<file path="src/rtl/division_seq.sv">
// Sequential unsigned restoring divider: one quotient bit per clock, WIDTH iterations.
// Optional `DIVISION_DONE_EN adds a one-cycle done pulse that coincides with a fresh q/r.
module division_seq #(
    parameter int WIDTH = 32
) (
    input  logic             clock,
    input  logic             reset,
    input  logic             start,
    input  logic [WIDTH-1:0] a,
    input  logic [WIDTH-1:0] b,
    output logic [WIDTH-1:0] q,
    output logic [WIDTH-1:0] r,
    output logic             busy
`ifdef DIVISION_DONE_EN
    ,
    output logic             done
`endif
);

    localparam int CNT_W = (WIDTH > 1) ? $clog2(WIDTH) : 1;
    localparam logic [CNT_W-1:0] LAST_CNT = CNT_W'(WIDTH - 1);

    typedef enum logic {
        S_IDLE,
        S_RUN
    } state_t;

    state_t           r_state;
    logic [CNT_W-1:0] r_cnt;
    logic [WIDTH-1:0] r_dvd;
    logic [WIDTH-1:0] r_dvs;
    logic [WIDTH-1:0] r_rem;
    logic [WIDTH-1:0] r_quo;

    logic [WIDTH:0]   w_shift;
    logic [WIDTH:0]   w_diff;
    logic             w_ge;
    logic [WIDTH-1:0] w_rem_nxt;
    logic [WIDTH-1:0] w_quo_nxt;

    // The partial remainder never reaches 2^WIDTH + divisor, so the top bit of the
    // WIDTH+1 bit difference is a clean borrow flag.
    always_comb begin
        w_shift   = {r_rem, r_dvd[WIDTH-1]};
        w_diff    = w_shift - {1'b0, r_dvs};
        w_ge      = ~w_diff[WIDTH];
        w_rem_nxt = w_ge ? w_diff[WIDTH-1:0] : w_shift[WIDTH-1:0];
        w_quo_nxt = {r_quo[WIDTH-2:0], w_ge};
    end

    always_ff @(posedge clock or posedge reset) begin
        if (reset) begin
            r_state <= S_IDLE;
            r_cnt   <= '0;
            r_dvd   <= '0;
            r_dvs   <= '0;
            r_rem   <= '0;
            r_quo   <= '0;
            q       <= '0;
            r       <= '0;
            busy    <= 1'b0;
`ifdef DIVISION_DONE_EN
            done    <= 1'b0;
`endif
        end else begin
`ifdef DIVISION_DONE_EN
            done <= 1'b0;
`endif
            // A start always wins, aborting any run in flight without touching q/r.
            if (start) begin
                r_dvd   <= a;
                r_dvs   <= b;
                r_rem   <= '0;
                r_quo   <= '0;
                r_cnt   <= '0;
                r_state <= S_RUN;
                busy    <= 1'b1;
            end else if (r_state == S_RUN) begin
                r_dvd <= {r_dvd[WIDTH-2:0], 1'b0};
                r_rem <= w_rem_nxt;
                r_quo <= w_quo_nxt;
                r_cnt <= r_cnt + CNT_W'(1);
                if (r_cnt == LAST_CNT) begin
                    q       <= w_quo_nxt;
                    r       <= w_rem_nxt;
                    r_state <= S_IDLE;
                    busy    <= 1'b0;
`ifdef DIVISION_DONE_EN
                    done    <= 1'b1;
`endif
                end
            end
        end
    end

endmodule

</file>
<file path="config.mk">
export PLATFORM = ihp-sg13g2
export DESIGN_NAME = division_seq
export DESIGN_NICKNAME = d
export VERILOG_FILES = /design/src/rtl/division_seq.sv
export SDC_FILE = /design/constraint.sdc
export NUM_CORES = 1
export LEC_CHECK = 0
export ABC_CLOCK_PERIOD_IN_PS = 4370
export BUFFER_PORTS_ARGS = -buffer_cell sg13g2_buf_2
export CELL_PAD_IN_SITES_DETAIL_PLACEMENT = 1
export CELL_PAD_IN_SITES_GLOBAL_PLACEMENT = 2
export CORE_MARGIN = 20
export CORE_UTILIZATION = 36
export DETAILED_ROUTE_END_ITERATION = 6
export GPL_ROUTABILITY_DRIVEN = 0
export PLACE_DENSITY = 0.76
export SLEW_MARGIN = 0
export SYNTH_ARGS = -nofsm -noshare
export SYNTH_HDL_FRONTEND = slang
export SYNTH_SLANG_ARGS = --single-unit
</file>
<file path="constraint.sdc">
create_clock -name clock -period 4.37 [get_ports clock]
set_input_delay 0.6555 -clock clock [delete_from_list [all_inputs] [get_ports clock]]
set_output_delay 0.6555 -clock clock [all_outputs]
set_load 0.03 [all_outputs]
</file>
Yosys cells after proc, flatten, opt, wreduce, memory -nomap -nowiden

Cells that the tools add are included.
Widths: inputs -> output; s select.

Add/sub/neg operators: 2
Eq/ne operators: 1
Mux-type cells: 15
Bitwise gates (word level): 2
Reduce and logical (&&, ||, !) cells: 4

Operators with widths:

| kind                | count |
|---|---|
| $mux 32             | 5 |
| $mux 31             | 2 |
| $sub 33x32->33      | 1 |
| $mux 5              | 2 |
| $mux 1              | 6 |
| $add 5x1->5 const B | 1 |
| $eq 5x5->1 const B  | 1 |
| $reduce_bool 2->1   | 2 |
| $reduce_and 3->1    | 1 |
| $not 1->1           | 2 |
| $reduce_and 2->1    | 1 |

Register bits: 198
Bits of input ports: 67
Output and inout bits: 65
Word-level logic and storage cells: 33

Longest topological paths before layout

Gate-level depths: netlist (run 1).

Word-level depth: 4
Mapped depth: 18
Depth with buffers taken out: 12

Worst setup path after synthesis (run 1)

Ideal clock, no wire load.

Path type: register to register
Start: register r_dvs[19]
End: register r[21]
Setup time: 0.122 ns
Data arrival time: 2.063 ns
Data required time: 4.248 ns
Path slack: 2.185 ns
Stages on the path, launching flop included: 18
Path buffers: 5
Cell sequence: dfrbpq_1 buf_8 nor2b_2 or4_1 buf_4 a221oi_1 nor4_2 a221oi_1 o21ai_1 nor3_2 a221oi_1 or4_1 buf_8 xnor2_1 buf_8 buf_16 mux2_1 nand2b_1

Word-level cells in the longest chain between the ends: 2

Ends and longest elaborated chain:

| item                   | line | text |
|---|---|---|
| start, declared        | 31   | `logic [WIDTH-1:0] r_dvs;` |
| start signal, assigned | 56   | `r_dvs <= '0;` |
| start signal, assigned | 72   | `r_dvs <= b;` |
| $sub 33x32->33         | 45   | `w_diff = w_shift - {1'b0, r_dvs};` |
| $mux 32                | 47   | `w_rem_nxt = w_ge ? w_diff[WIDTH-1:0] : w_shift[WIDTH-1:0];` |
| end signal, assigned   | 85   | `r <= w_rem_nxt;` |
| end, declared          | 12   | `output logic [WIDTH-1:0] r,` |

Every way passes these cells.
A chain may end at the register's enable or synchronous reset.

Worst setup path after layout (run 1)

Same ends and word-level chain as after synthesis.

==> results.cfg, run 1 <==
[yosys]
synth-seq-area-share_pct = 46.0
postSynthCellCount = 1353
syn_area_per_cell_um2 = 15.6
post_synth_num_cell_types = 35
yosys.area.top_type = sg13g2_dfrbpq_1
ys.warnings.count = 1
synth_largest_type_area_fraction_pct = 46.0
mappedNetlistArea_um2 = 21100
synthTopCellsByArea = sg13g2_dfrbpq_1, sg13g2_nand2_1, sg13g2_mux2_1
synth_fp_nets = 1420
synth-seq-cells = 198

[global_routing]
grt_start_max_net_pins = 17
grt_util_all_layers_pct = 7.86
gr-max-usage-layer = Metal2
antenna_found_initial = 0
grt_remaining_overflow = 0
number_of_global_route_vias_before_repair = 10900
grtUsagemetal3_pct = 12.7
gr-usage-metal2_pct = 19.3
grt_util_metal4_pct = 0.0702
wire_length_of_the_first_global_routing_pass_um = 74900

[placed_design]
postPlaceCellArea_um2 = 22100
buffer_ports.inserted = 131
place.detailed.hpwl_um = 36800

[detailed_routing]
drt-metal2-wl_um = 25700
routed-wl-metal3_um = 21500
drc = 0
routed_length_per_instance_um = 30.7
avgViaCountPerCell = 6.42
drtPass1Iterations = 5
drt-total-wl_um = 48000
via_count = 10000
first_iter_violations = 410
final_ant_viol_nets = 0
wl_metal4_um = 701

[floorplanning]
die_width_um = 282
floorplan.tapcells = 0
std_cell_rows = 63
ioPinCount = 132
die_area_um2 = 79500
initial_utilization_pct = 36.6
core_area_um2 = 57500
height_of_the_chip_um = 282

[worst_setup_path]
worstRegToRegCells = 15
worst_setup_path_end_kind = flip-flop
timing.rr.start = r_dvs[19]$_DFFE_PP0P_
r2r_end = r[21]$_DFFE_PP0P_
critical_path_peak_fanout = 8
worst-endpoint-required_ps = 4620
reg2reg_setup_slack_ps = 1330
critical_path_arrival_ps = 3290
startpoint_type = flip-flop
setup.worst_path.class = reg2reg

[clock_network]
tritoncts_clock_tree = built
htree_num_levels = 5
postCtsResizedCells = 0
clock-root-buffer = sg13g2_buf_8
max-clock-path-buffers = 3
cts.sinks = 198
cts.reportedPaths.clkPinSlew_ps = 30
worst_skew_pair.late_latency_ps = 390
cts_made_buffers = 49
post-cts-setup-buffers = 0
ctsHoldBuffers = 0

[outcome]
violations_in_the_final_reports = fanout limit
result_of_the_run = finished with violations

[worst_hold_path]
holdPathEnd = r[30]$_DFFE_PP0P_
min-delay-start = r[30]$_DFFE_PP0P_
min_delay_path_depth = 2
hold_class = reg2reg

[layout]
mostFrequentLayoutCells = sg13g2_nand2_1, sg13g2_dfrbpq_1, sg13g2_buf_1
antenna_cells_inserted = 0
layout.cells.most_common = sg13g2_nand2_1
finish.instance_area_um2 = 23700
layout-drive-gt1-share_pct = 12.2
total_number_of_nets_in_the_final_design = 1626
synthToLayoutAreaGrowth_pct = 12.3
final_core_util_pct = 41.2
layout.filler_cells = 4028

[timing]
slew_at_the_pin_closest_to_its_max_slew_limit_ps = 487
rsz0062_at_grt = no
relSlewSlack_pct = 80.6
fanout_violations = 1
final_hold_viol_count = 0
setup_tns_ps = 0
setup_viols_final = 0
fmax_ghz = 0.328
maxSlewViolCount = 0
final.setup_skew_ps = 27.1
layout_min_cycle_time_ps = 3040
post-route-period-util_pct = 69.7

[power]
pwr_density_cell_nw_per_um2 = 194
cellLeakagePower_nw = 2110
vdd_ir_drop_max_mv = 2.61

[run]
drv.max_cap_violation_count = 0
sequential cells by signal, indices dropped and copies added (netlist names):
signal / flops
r_dvs: 32
r_cnt: 5
r_rem: 32
busy: 1
q: 32
r: 32
r_state: 1
r_quo: 31
r_dvd: 32
where the power goes:
| part | total, mW | switching, mW | internal [mW] |
|---|---|---|---|
| Sequential | 2.57 | 0.0486 | 2.52 |
| Combinational | 0.323 | 0.190 | 0.133 |
| Clock | 1.69 | 0.595 | 1.09 |
| Total | 4.58 | 0.834 | 3.74 |
cells in the mapped netlist, drive strengths merged:
cell / number
or2: 12
xnor2: 21
a221oi: 17
and3: 9
o21ai: 104
nor3: 43
buf: 127
nand3: 64
nand2: 203
nand4: 36
inv: 31
nor2: 58
and4: 4
a22oi: 17
a21o: 13
mux2: 73
nand3b: 15
nor2b: 38
nor4: 25
and2: 50
nand2b: 47
a21oi: 114
xor2: 20
or3: 2
or4: 12
dfrbpq: 198
logic make-up (layout without fill, tap and decap cells):
| family | count (synthesis) | count (layout) | share of synthesized area, % |
|---|---|---|---|
| AO/OA/AOI/OAI | 265 | 265 | 12.2 |
| multiplexers | 73 | 73 | 6.29 |
| buffers and inverters | 158 | 368 | 6.61 |
| flip-flops | 198 | 198 | 46.0 |
| AND/OR/NAND/NOR | 618 | 618 | 26.0 |
| XOR/XNOR | 41 | 41 | 2.82 |
metrics by stage:
step	hold slack, ps	instances	worst slack, ps	total power [mW]
after floorplan	270	1353	149	2.84
after global placement	270	1508	1480	2.91
after detailed placement	275	1508	1360	2.91
after CTS	284	1563	1330	4.62
after global routing	286	1563	1080	4.73
final	279	1563	1330	4.58
layer usage:
layer,up-vias,part of all wire [%]
Metal1,5228,-
Metal2,4702,54
Metal4,4,1.5
Metal3,103,45
Metal5,-,0.056
worst max-delay path, cell delays in order, from the launching register on:
cell             delay, ps
sg13g2_dfrbpq_1        220
sg13g2_nor2b_2         140
sg13g2_or4_1           270
sg13g2_a221oi_1        160
sg13g2_nor4_2          130
sg13g2_a221oi_1        240
sg13g2_o21ai_1         120
sg13g2_nor3_2          130
sg13g2_a221oi_1         60
sg13g2_or4_1           320
sg13g2_xnor2_1         270
sg13g2_buf_2           230
sg13g2_buf_1           160
sg13g2_buf_1           190
sg13g2_mux2_1          200
sg13g2_nand2b_1         80
worst max-delay path by stage:
stage	start	endpoint	slack, ps
2_1_floorplan	reset	busy$_DFFE_PP0P_	150
3_3_place_gp	r_dvs[19]$_DFFE_PP0P_	r[21]$_DFFE_PP0P_	1480
3_5_place_dp	r_dvs[19]$_DFFE_PP0P_	r[21]$_DFFE_PP0P_	1360
4_1_cts	r_dvs[19]$_DFFE_PP0P_	r[21]$_DFFE_PP0P_	1330
5_1_grt	r_dvs[0]$_DFFE_PP0P_	r[21]$_DFFE_PP0P_	1080
6_report	r_dvs[19]$_DFFE_PP0P_	r[21]$_DFFE_PP0P_	1330
area by class of cell:
| cell class | instances | area [um^2] | area share, % |
|---|---|---|---|
| timing repair buffer | 282 | 2290 | 9.66 |
| multi-input combinational | 997 | 9980 | 42.2 |
| clock inverter | 6 | 32.7 | 0.138 |
| inverter | 31 | 169 | 0.713 |
| clock buffer | 49 | 1500 | 6.35 |
| sequential | 198 | 9700 | 41.0 |
Power figures use the tool's default switching activity.
==> run 2, diff against run 1 <==
ABC_CLOCK_PERIOD_IN_PS = 2700   (was 4370)
clock period = 2.7 ns   (was 4.37 ns; I/O delays follow)
==> run 2 against run 1 <==
Against the previous run: the flow still finishes with violations (fanout limit); register-to-register slack got worse by 1100 ps; cell count rose by 2.1%; critical endpoint is now r[19]$_DFFE_PP0P_; non-clock buffer count rose by 33; sequential share of layout area fell by 0.51 points; global-route usage rose by 0.067 points; flip-flop and latch count did not move; clock skew fell by 19 ps; critical path depth fell by 1; final area rose by 1.3%.
==> results.cfg, run 2 (synthesis gave the netlist of run 1 again) <==
[outcome]
result_of_the_run = finished with violations
violations_in_the_final_reports = fanout limit

[layout]
layout-drive-gt1-share_pct = 13.0
mostFrequentLayoutCells = sg13g2_nand2_1, sg13g2_dfrbpq_1, sg13g2_buf_1
multiInputGateArea_um2 = 9980
layout.cells.most_common = sg13g2_nand2_1
antenna_cells_inserted = 0
layout.filler_cells = 4027
total_number_of_nets_in_the_final_design = 1659
finish.instance_area_um2 = 24000
synthToLayoutAreaGrowth_pct = 13.8
ff_latch_area_um2 = 9700
final_core_util_pct = 41.7

[detailed_routing]
first_iter_violations = 456
via_count = 10200
final_ant_viol_nets = 0
drt-total-wl_um = 48000
routed_length_per_instance_um = 30.1
drc = 0
avgViaCountPerCell = 6.38
drtPass1Iterations = 4

[worst_setup_path]
critical_path_peak_fanout = 7
worst_setup_path_end_kind = flip-flop
worstRegToRegCells = 14
timing.critical_path.slowest_cell_delay_ps = 250
setup.worst_path.end = r[19]$_DFFE_PP0P_
worst-endpoint-required_ps = 2930
r2r_end = r[19]$_DFFE_PP0P_
setup.worst_path.class = reg2reg
reg2reg_setup_slack_ps = 210
startpoint_type = flip-flop
path_cells = nor2b_1, a221oi_1, buf_2, o21ai_1, and4_1, or2_2, nor4_2, nor3_2, a221oi_1, or4_1, buf_2, mux2_1, xor2_1, o21ai_1
worst_setup_path_startpoint = r_rem[0]$_DFFE_PP0P_
worst_path_max_delay_cell = sg13g2_and4_1
timing.rr.start = r_rem[0]$_DFFE_PP0P_
critical_path_arrival_ps = 2720

[floorplanning]
initial_utilization_pct = 36.6
std_cell_rows = 63
die_area_um2 = 79500
floorplan.tapcells = 0
die_width_um = 282
ioPinCount = 132
core_area_um2 = 57500
height_of_the_chip_um = 282

[global_routing]
grt_util_all_layers_pct = 7.93
antenna_found_initial = 0
number_of_global_route_vias_before_repair = 11000
wire_length_of_the_first_global_routing_pass_um = 75900
grt_remaining_overflow = 0
grt_start_max_net_pins = 17

[timing]
worst_hold_slack_ps = 188
relSlewSlack_pct = 85.9
final_hold_viol_count = 0
slew_at_the_pin_closest_to_its_max_slew_limit_ps = 353
setup_ws_ps = 207
final.setup_skew_ps = 8.13
maxSlewViolCount = 0
post-route-period-util_pct = 92.3
setup_tns_ps = 0
setup_viols_final = 0
fmax_ghz = 0.401
layout_min_cycle_time_ps = 2490
fanout_violations = 1

[clock_network]
htree_num_levels = 5
tritoncts_clock_tree = built
cts.sinks = 198
ctsHoldBuffers = 0
clock-root-buffer = sg13g2_buf_8
cts.reportedPaths.clkPinSlew_ps = 30
cts_made_buffers = 49
worst_skew_pair.late_latency_ps = 380
max-clock-path-buffers = 3

[power]
pwr_density_cell_nw_per_um2 = 310
cellLeakagePower_nw = 2080
p_sw_mw = 1.35
internal_mw = 6.07
comb_power_share_pct = 7.2
seq_power_share_pct = 55.9
netSwitchingFraction_pct = 18.2
clkPwrFrac_pct = 36.8
vdd_ir_drop_max_mv = 4.51

[run]
drv.max_cap_violation_count = 0

[worst_hold_path]
hold_class = in2reg
min_delay_path_depth = 3

[placed_design]
detailedPlace.worstSlack_ps = 118
postPlaceCellArea_um2 = 22300
place.detailed.hpwl_um = 37400
buffer_ports.inserted = 131
run 2: changes by cell type in the layout (fill, tap and decap cells not counted), sizes merged:
cell  before  now
buf      331  364
run 2: how the worst min path moves through the flow:
| stage | start | to | slack, ps |
|---|---|---|---|
| floorplan | r_dvd[0]$_DFFE_PP0P_ | r_dvd[0]$_DFFE_PP0P_ | 270 |
| global placement | r[30]$_DFFE_PP0P_ | r[30]$_DFFE_PP0P_ | 270 |
| detailed placement | r[31]$_DFFE_PP0P_ | r[31]$_DFFE_PP0P_ | 280 |
| CTS | a[20] | r_dvd[20]$_DFFE_PP0P_ | 150 |
| global route | a[29] | r_dvd[29]$_DFFE_PP0P_ | 150 |
| finish | a[20] | r_dvd[20]$_DFFE_PP0P_ | 190 |
run 2: area by class of cell:
cell class,instances,area share [%]
flip-flops and latches,198,40.5
clock buffers,49,6.28
multi-input cells,997,41.6
inverters,31,0.712
repair buffers,315,10.8
clock inverters,6,0.136
run 2: critical path: cells and delay by family (launching register included):
kind            cells  cell delay [ps]
simple gates        6              990
buf+inv             2              240
xor+xnor            1              240
mux                 1              150
flops               1              240
compound gates      4              470
run 2: per-stage QoR:
step	cells	power (mW)
final	1596	7.42
after global routing	1596	7.65
after CTS	1588	7.46
after detailed placement	1533	4.72
after global placement	1533	4.71
after floorplan	1353	4.57
run 2: repair_timing:
action / CTS / global route
setup endpoints to repair: 0 / 40
resized for setup: 0 / 4
setup buffers: 0 / 8
run 2: power by group through the flow:
stage,registers [mW],clock network (mW),logic [mW]
6_report,4.15,2.73,0.538
5_1_grt,4.16,2.89,0.602
4_1_cts,4.15,2.77,0.538
3_5_place_dp,4.19,0,0.535
3_3_place_gp,4.19,0,0.525
2_1_floorplan,4.18,0,0.392
run 2: layer usage:
layer / global-route usage (%) / routed length, um / share of wire [%] / vias to the layer above
Metal1: - / - / - / 5314
Metal5: 0 / 0 / 0 / -
Metal2: 19.2 / 25500 / 53 / 4755
Metal4: 0.119 / 674 / 1.4 / 0
Metal3: 13.0 / 21900 / 46 / 116
==> run 3, diff against run 2 <==
--- a/config.mk
+++ b/config.mk
@@ -15,5 +15,5 @@
 export GPL_ROUTABILITY_DRIVEN = 0
 export PLACE_DENSITY = 0.76
-export SLEW_MARGIN = 0
+export SETUP_SLACK_MARGIN = 0.4
 export SYNTH_ARGS = -nofsm -noshare
 export SYNTH_HDL_FRONTEND = slang
==> constraint.sdc (replaced) <==
create_clock -name clock -period 2.7 [get_ports clock]
set_input_delay 0.54 -clock clock [delete_from_list [all_inputs] [get_ports clock]]
set_output_delay 0.54 -clock clock [all_outputs]
set_load 0.03 [all_outputs]
==> run 3 against run 2 <==
Against the previous run: the run still ends with fanout limit unresolved; non-clock buffer count grew 67; fmax rose by 3.5%; die area is the same; sequential power is essentially flat; clock skew barely moved; largest cell class unchanged.
==> results.cfg, run 3 (synthesis gave the netlist of run 1 again) <==
[floorplanning]
die_width_um = 282
std_cell_rows = 63
floorplan.tapcells = 0
initial_utilization_pct = 36.6
height_of_the_chip_um = 282
core_area_um2 = 57500
die_area_um2 = 79500
ioPinCount = 132

[layout]
layout-drive-gt1-share_pct = 17.0
total_number_of_nets_in_the_final_design = 1726
antenna_cells_inserted = 0
synthToLayoutAreaGrowth_pct = 19.5
layout.cells.most_common = sg13g2_buf_1
mostFrequentLayoutCells = sg13g2_buf_1, sg13g2_nand2_1, sg13g2_dfrbpq_1

[worst_setup_path]
crit_family = simple AND/OR/NAND/NOR gates
critical_path_arrival_ps = 2660
setup.worst_path.class = reg2reg
cell_seen_most_often_among_critical_path_stages = sg13g2_a221oi_1
startpoint_type = flip-flop
path_cells = nor2b_2, or4_1, a221oi_1, nor4_2, a221oi_1, o21ai_1, nor3_2, a221oi_1, or4_1, xnor2_1, buf_8, buf_16, buf_1, mux2_1, nand2b_1
worst-endpoint-required_ps = 2960
critical_path_peak_fanout = 6
worst_path_max_delay_cell = sg13g2_or4_1
worst_setup_path_end_kind = flip-flop
critical_path_buf_inv_count = 3
timing.critical_path.slowest_cell_delay_ps = 270

[detailed_routing]
drc = 0
drt-total-wl_um = 50100
routed_length_per_instance_um = 30.1
first_iter_violations = 490
avgViaCountPerCell = 6.34
final_ant_viol_nets = 0
drtPass1Iterations = 4
via_count = 10500

[global_routing]
grt_start_max_net_pins = 17
grt_util_metal4_pct = 0.157
gr-usage-metal2_pct = 19.8
wire_length_of_the_first_global_routing_pass_um = 76500
number_of_global_route_vias_before_repair = 11100
grt_util_all_layers_pct = 8.01
gr-max-usage-layer = Metal2
antenna_found_initial = 0
grtUsagemetal3_pct = 12.9
grt_remaining_overflow = 0

[placed_design]
detailedPlace.worstSlack_ps = 108
place.detailed.hpwl_um = 37000
buffer_ports.inserted = 131

[clock_network]
cts.reportedPaths.clkPinSlew_ps = 30
cts.sinks = 198
htree_num_levels = 5
worst_skew_pair.late_latency_ps = 370
ctsHoldBuffers = 0
tritoncts_clock_tree = built
cts_made_buffers = 49
max-clock-path-buffers = 3
clock-root-buffer = sg13g2_buf_8

[timing]
fmax_ghz = 0.415
setup_ws_ps = 292
final.setup_skew_ps = 7.68
setup_viols_final = 0
slew_at_the_pin_closest_to_its_max_slew_limit_ps = 278
final_hold_viol_count = 0
setup_tns_ps = 0
rsz0062_at_grt = yes
layout_min_cycle_time_ps = 2410
fanout_violations = 1
relSlewSlack_pct = 88.9
post-route-period-util_pct = 89.2
maxSlewViolCount = 0

[power]
vdd_ir_drop_max_mv = 11.8
cellLeakagePower_nw = 2020
pwr_density_cell_nw_per_um2 = 297

[outcome]
violations_in_the_final_reports = fanout limit
result_of_the_run = finished with violations

[run]
drv.max_cap_violation_count = 0

[worst_hold_path]
hold_class = reg2reg
-- run 3: changes by cell type in the layout (fill, tap and decap cells not counted), moves of 8 or more --
cell / before / now
sg13g2_buf_1: 168 / 203
sg13g2_buf_16: 16 / 24
sg13g2_buf_2: 145 / 154
sg13g2_dfrbpq_1: 198 / 184
sg13g2_buf_8: 35 / 46
sg13g2_dfrbpq_2: 0 / 14
-- run 3: worst paths after layout --
kind	cells after the start	end	from	slack, ps
hold / removal	2	r[10]$_DFFE_PP0P_	r[10]$_DFFE_PP0P_	280
setup reg to reg	15	r_rem[21]$_DFFE_PP0P_	r_dvs[20]$_DFFE_PP0P_	290
min in group asynchronous	3	q[25]$_DFFE_PP0P_	reset	600
hold reg to reg	2	r[10]$_DFFE_PP0P_	r[10]$_DFFE_PP0P_	280
setup / recovery	15	r_rem[21]$_DFFE_PP0P_	r_dvs[20]$_DFFE_PP0P_	290
max in group asynchronous	6	q[8]$_DFFE_PP0P_	reset	1520
-- run 3: routing by layer --
layer   routed length, um  vias to the layer above  share of wire [%]
Metal3              22200                      168                 44
Metal5                  0                        -                  0
Metal1                  -                     5437                  -
Metal2              26900                     4934                 54
Metal4               1080                        0                2.2
-- run 3: where the power goes --
part | switching [mW] | internal, mW | total, mW
clock | 0.955 | 1.77 | 2.72
combinational | 0.338 | 0.252 | 0.590
sequential | 0.0749 | 4.08 | 4.16
total | 1.37 | 6.10 | 7.47
-- run 3: tightest hold or removal path, stage by stage, from the launching register on --
cell	delay (ps)
sg13g2_dfrbpq_1	180
sg13g2_nand2_1	40
sg13g2_o21ai_1	40
-- run 3: area by class of cell --
| class | count | area (um^2) |
|---|---|---|
| inverters | 31 | 178 |
| repair buffers | 382 | 3600 |
| fillers | 4000 | 32300 |
| flip-flops and latches | 198 | 9730 |
| clock buffers | 49 | 1500 |
| clock inverters | 6 | 32.7 |
| multi-input cells | 997 | 10100 |
-- run 3: timing repair --
item                       in CTS  in global routing
setup buffers                  31                 44
setup endpoints to repair      62                 63
resized for setup              29                 67
pin swaps                      18                 57
-- run 3: stage by stage --
| step | instance area [um^2] | hold WS, ps | total power, mW | instances | util (%) |
|---|---|---|---|---|---|
| after floorplan | 21100 | 270 | 4.56 | 1353 | - |
| after CTS | 24300 | 287 | 7.49 | 1619 | 42.2 |
| after global placement | 22400 | 273 | 4.71 | 1533 | 38.9 |
| final | 25200 | 283 | 7.47 | 1663 | 43.8 |
| after detailed placement | 22400 | 278 | 4.72 | 1533 | 38.9 |
| after global routing | 25200 | 282 | 7.72 | 1663 | 43.8 |
